===== src/rtl/emitir_pin.sv =====
// PIN key emitter: replays a latched 4-digit PIN as timed key strobes (digit4 first).
// Optional terminator key is compiled in with EMITIR_PIN_ENTER_EN.
package emitir_pin_pkg;
  typedef struct packed {
    logic       status;
    logic [3:0] digit4;
    logic [3:0] digit3;
    logic [3:0] digit2;
    logic [3:0] digit1;
  } pinPac_t;
endpackage

module emitir_pin
  import emitir_pin_pkg::*;
#(
  parameter int         GAP_CYCLES = 2,
  parameter logic [3:0] ENTER_CODE = 4'hF
) (
  input  logic       clk,
  input  logic       rst,
  input  logic       start,
  input  pinPac_t    pin_in,
  output logic       key_valid,
  output logic [3:0] key_code,
  output logic       busy,
  output logic       done,
  output logic       error
);

  typedef enum logic [1:0] {IDLE, KEY, GAP, FINISH} state_t;

`ifdef EMITIR_PIN_ENTER_EN
  localparam logic [2:0] LAST_IDX = 3'd4;
`else
  localparam logic [2:0] LAST_IDX = 3'd3;
`endif
  localparam logic [3:0] GAP_INIT = 4'(GAP_CYCLES - 1);

  state_t      state;
  logic [15:0] latch;
  logic [2:0]  idx;
  logic [3:0]  gap_cnt;

  logic [3:0] lat_digit [4];
  logic [2:0] nidx;
  logic [3:0] next_code;
  logic       next_bad;

  // lat_digit[0] is digit4 (oldest key), lat_digit[3] is digit1
  for (genvar gi = 0; gi < 4; gi++) begin : g_dig
    assign lat_digit[gi] = latch[15-4*gi -: 4];
  end

  always_comb begin
    nidx      = idx + 3'd1;
    next_code = lat_digit[nidx[1:0]];
    next_bad  = 1'b0;
    if (nidx == 3'd4) begin
      next_code = ENTER_CODE;
    end else if (next_code > 4'd9) begin
      next_bad = 1'b1;
    end
  end

  always_ff @(posedge clk or posedge rst) begin
    if (rst) begin
      state     <= IDLE;
      latch     <= '0;
      idx       <= '0;
      gap_cnt   <= '0;
      key_valid <= 1'b0;
      key_code  <= 4'h0;
      busy      <= 1'b0;
      done      <= 1'b0;
      error     <= 1'b0;
    end else begin
      key_valid <= 1'b0;
      key_code  <= 4'h0;
      done      <= 1'b0;
      error     <= 1'b0;
      case (state)
        IDLE: begin
          if (start) begin
            if (pin_in.status) begin
              latch <= {pin_in.digit4, pin_in.digit3, pin_in.digit2, pin_in.digit1};
              idx   <= '0;
              state <= KEY;
              // outputs are registered, so the first key is launched on the accepting edge
              if (pin_in.digit4 <= 4'd9) begin
                key_valid <= 1'b1;
                key_code  <= pin_in.digit4;
                busy      <= 1'b1;
              end else begin
                error <= 1'b1;
              end
            end else begin
              error <= 1'b1;
            end
          end
        end
        KEY: begin
          if (error) begin
            state <= IDLE;
          end else begin
            state   <= GAP;
            gap_cnt <= GAP_INIT;
          end
        end
        GAP: begin
          if (gap_cnt != 4'd0) begin
            gap_cnt <= gap_cnt - 4'd1;
          end else if (idx == LAST_IDX) begin
            state <= FINISH;
            done  <= 1'b1;
          end else begin
            idx   <= nidx;
            state <= KEY;
            if (next_bad) begin
              error <= 1'b1;
              busy  <= 1'b0;
            end else begin
              key_valid <= 1'b1;
              key_code  <= next_code;
            end
          end
        end
        FINISH: begin
          busy  <= 1'b0;
          state <= IDLE;
        end
        default: state <= IDLE;
      endcase
    end
  end

endmodule


===== config.mk =====
export PLATFORM = ihp-sg13g2
export DESIGN_NAME = emitir_pin
export DESIGN_NICKNAME = d
export VERILOG_FILES = /design/src/rtl/emitir_pin.sv
export SDC_FILE = /design/constraint.sdc
export NUM_CORES = 1
export LEC_CHECK = 0
export ABC_AREA = 1
export BUFFER_PORTS_ARGS = -buffer_cell sg13g2_buf_1
export CORE_MARGIN = 20
export CORE_UTILIZATION = 30
export CTS_CLUSTER_DIAMETER = 30
export DETAILED_ROUTE_END_ITERATION = 8
export RECOVER_POWER = 50
export SLEW_MARGIN = 20
export SYNTH_ARGS = -nofsm -noshare
export SYNTH_HDL_FRONTEND = slang
export SYNTH_SLANG_ARGS = --single-unit

===== constraint.sdc =====
create_clock -name clk -period 3.11 [get_ports clk]
set_input_delay 0.622 -clock clk [delete_from_list [all_inputs] [get_ports clk]]
set_output_delay 0.622 -clock clk [all_outputs]
set_load 0.01 [all_outputs]

==> After elaboration in Yosys (flattened, before gate mapping) <==
Cells that the tools add are included.
{ "word_totals": {"reg_bits": 33, "output_inout_bits": 8, "wordCells": 89} }
{ "op_classes": {"n_addsub": 2, "order_cmp": 3, "eq_ne": 13, "muxes": 51, "bitwise_logic": 1, "n_reduce_logical": 10} }
{ "ops": {"columns": ["operator", "count"], "rows": [
  ["4-bit 2-to-1 mux", 11],
  ["1-bit 2-to-1 mux", 23],
  ["2-bit != test, second input constant", 8],
  ["4-bit case mux with 2 select lines", 2],
  ["3-bit 2-to-1 mux", 4],
  ["2-bit 2-to-1 mux", 5],
  ["3-bit AND reduction", 3],
  ["4-bit binary-select mux with 2-bit select", 1],
  ["2-bit case mux with 4 select lines", 1],
  ["7-bit AND reduction", 1],
  ["3-bit case mux with 2 select lines", 1],
  ["5-bit AND reduction", 1],
  ["2-bit == test, second input constant", 2],
  ["4-bit > comparator, second input constant", 1],
  ["4-bit <= comparator, second input constant", 1],
  ["1-bit case mux with 2 select lines", 2],
  ["2-bit nonzero test", 2],
  ["4-bit nonzero test", 1],
  ["4-bit by 1-bit subtractor with 4-bit output, second input constant", 1],
  ["3-bit by 1-bit adder with 3-bit output, second input constant", 1],
  ["3-bit by 2-bit == test with 1-bit output, second input constant", 1],
  ["3-bit == test, second input constant", 1],
  ["3-bit >= comparator, second input constant", 1],
  ["2-bit inverter with 3-bit output", 1],
  ["other kinds (4)", 4]
]} }

==> Logic depth before layout (Yosys ltp) <==
{ "logic_depth": {"word_depth": 12, "ltp_mapped": 12, "depth_no_buf": 11} }

==> Worst setup path after synthesis <==
No wires, ideal clock.
{ "synth_timing": {"path_kind": "in2reg", "from": "in pin_in[16] (netlist bit)", "to": "reg key_code[3]", "arrival_time_ns": 1.197, "required_ns": 2.983, "setup_slack_ns": 1.785, "stages": 6, "n_path_buf": 1, "cell_sequence": "nand2_1 nand2b_1 buf_1 nor2_1 inv_1 o21ai_1"} }
{ "synth_between": {"elab_chain_len": 3} }
{ "synth_lines": {"columns": ["item", "line_no", "source"], "rows": [
  ["from (decl)", "22", "input pinPac_t pin_in,"],
  ["4-bit 2-to-1 mux", "84", "if (pin_in.status) begin"],
  ["4-bit 2-to-1 mux", "83", "if (start) begin"],
  ["4-bit case mux with 2 select lines", "81", "case (state)"],
  ["to (signal assigned)", "91", "key_code <= pin_in.digit4;"],
  ["to (signal assigned)", "123", "key_code <= next_code;"],
  ["to (decl)", "24", "output logic [3:0] key_code,"]
]} }
Every way passes these cells.
A chain may end at the register's enable or synchronous reset.

==> Worst setup path after layout <==
{ "layout_timing": {"from": "in pin_in[16] (netlist bit)", "to": "reg key_code[0]"} }
The elaborated chain is that of the path after synthesis.

==> out/metrics.yaml <==
area_delta_synth_final_pct: 13.1
final-hold-violation-count: 0
cts-root-buf: "buf_4"
post-route-util_pct: 36.4
min_path_type: "reg2reg"
core-area_mm2: 0.00875
r2r-start: "state[1]"
gp_congestion: 0.502
syn_avg_cell_area_um2: 17.1
postCtsSetupBuffers: 0
cp-end-kind: "register"
cp.arrival_ps: 1600
drt-total-wl_um: 4630
avgViaCountPerCell: 5.38
p_per_area_mw_per_mm2: 446
crit_buf_inv: 2
syn_area_mm2: 0.00282
ios: 28
ys.warnings.count: 1
path_max_fanout: 8
final_nets: 228
initial_utilization_pct: 32.2
clock_latency_ps: 220
setup_tns_ps: 0
drive_above_1_share_pct: 6.57
holdPathStages: 2
r2r-end: "key_code[0]"
final_cells: 213
htreeDepth: 3
syn_inst: 165
ys.flop_type: "dfrbpq_1"
holdPathEnd: "idx[2]"
post-route-period-util_pct: 48.5
cpPeakStageDelay_ps: 220
grt_pass1_vias: 1211
overflow: 0
route.detailed.drc: 0
drtPass1Iterations: 4
post-place-cells: 197
hp-start: "idx[2]"
die_w_um: 137
path_delay_family: "simple AND/OR/NAND/NOR gates"
worst_pin_slew_ps: 306
crit_slowest_cell: "buf_1"
peakVddDrop_mv: 2.38
cts_buffers: 9
p_leak_nw: 357
synth_area_leaders: "dfrbpq_1 (57%), mux2_1 (8.4%), nand2_1 (8.2%)"
clkSinkCount: 33
n_tap_cell: 0
reg2regPathDepth: 8
synth_seq_area_share_pct: 57.3
finClkSkew_ps: 3.65
ys_types: 22
drv_fanout: 0
synth_nets: 185
setup_viol: 0
synth_top_area_cell: "dfrbpq_1"
path_class: "in2reg"
wl_per_cell_um: 21.7
cts_buffer_depth: 2
path_clk_slew_ps: 40
outcome: "completed"
post-synth-top-area-fraction_pct: 57.3
post-route-min-period_ps: 1510
drv_cap: 0
cts_tree: "built"
grt_max_degree: 9
post_cts_resized: 0
hold_buffers: 0
die-area_mm2: 0.0188
portBuffers: 27
antenna_found_initial: 0
crit_chain: "buf_1 > nand2_1 > nand2b_1 > buf_1 > nand2_2 > nand2_2 > nor2_2 > nand2_2 > o21ai_1"
postRouteAntennaNets: 0
synthTopCellsByCount: "dfrbpq_1 (33), nand2_1 (32), inv_1 (20)"
grt_pass1_wl_um: 7430
via_count: 1147
r2r_slack_ps: 1780
start_kind: "input pin"
antennaDiodeCount: 0
slew-limit-headroom_pct: 87.8
drt-initial-drc-count: 42
groute.usage.overall_pct: 3.66
die_h_um: 137
clock.fmax_mhz: 664
rsz0062_at_grt: "no"
place_hpwl_um: 3620
synth_seq_cells: 33
num_rows: 24
slew_viol_final: 0
path_common_cell: "nand2_2"
synth_most_common_cell: "dfrbpq_1"
fillers: 582
critPathRequiredTime_ps: 3200
per-stage QoR:
stage | setup WS (ps) | instance area, um2 | total power, mW | hold slack (ps)
global route | 1470 | 3190 | 1.52 | 290
global placement | 1410 | 3030 | 1.22 | 264
floorplan | 1710 | 2820 | 1.14 | 249
detailed placement | 1380 | 3030 | 1.22 | 263
CTS | 1610 | 3200 | 1.44 | 275
finish | 1600 | 3190 | 1.42 | 273
worst reg2reg max path, stage delays in order, from the launching register on:
cell and delay, ps:
dfrbpq_1 180, inv_1 60, nor2_1 260, nand3_1 290
nand2_2 90, nand2_2 70, nor2_2 100, nand2_2 70
o21ai_1 80
power by group:
group	switching [mW]	internal [mW]	total, mW
combinational	0.202	0.149	0.352
sequential	0.0579	0.797	0.855
clock	0.102	0.113	0.215
total	0.362	1.06	1.42
state kept, by name (all words and copies together), names as in the netlist:
register	count
key_valid	1
error	1
gap_cnt	4
lat_digit	16
busy	1
key_code	4
done	1
state	2
idx	3
how the worst max path moves through the flow:
stage | start | to | cells after the start
2_1_floorplan | rst | busy | 1
3_3_place_gp | pin_in[16] | lat_digit[8] | 6
3_5_place_dp | pin_in[16] | key_code[0] | 9
4_1_cts | pin_in[16] | key_code[0] | 9
5_1_grt | start | key_code[1] | 9
6_report | pin_in[16] | key_code[0] | 9
routing by layer:
metal   part of all wire [%]  up-vias  routed length, um  global-route usage (%)
Metal2                    52      495               2410                    9.15
Metal1                     -      648                  -                       -
Metal5                     0        -                  0                       0
Metal3                    47        4               2170                    5.87
Metal4                   1.1        0                 49                       0
layout make-up:
cell class	instances	area, um2	share of cell area [%]
Clock buffer	9	131	4.10
Clock inverter	7	38.1	1.19
Inverter	21	114	3.58
Multi-Input combinational cell	107	1030	32.3
Sequential cell	33	1620	50.7
Timing Repair Buffer	36	261	8.19
kinds of logic (layout without fill, tap and decap cells):
family | count (synthesis) | in the layout | synth area share, %
and+or+nand+nor | 73 | 73 | 21.2
DFF | 33 | 33 | 57.3
buffers and inverters | 25 | 73 | 6.11
AOI/OAI and AO/OA | 21 | 21 | 7.07
muxes | 13 | 13 | 8.36
cell usage in the layout, fill, tap and decap left out:
cell type,n
nor3_2,1
nor2b_1,2
nand3b_1,1
mux2_1,13
o21ai_1,10
nor2_2,1
a21oi_1,7
buf_1,36
inv_1,28
and2_1,1
a22oi_1,3
a21o_1,1
nand2_1,32
dfrbpq_1,33
nand2_2,3
nand2b_1,3
buf_4,9
nor3_1,1
nand3_1,12
nor2_1,16
(Power assumes the default switching activity.)
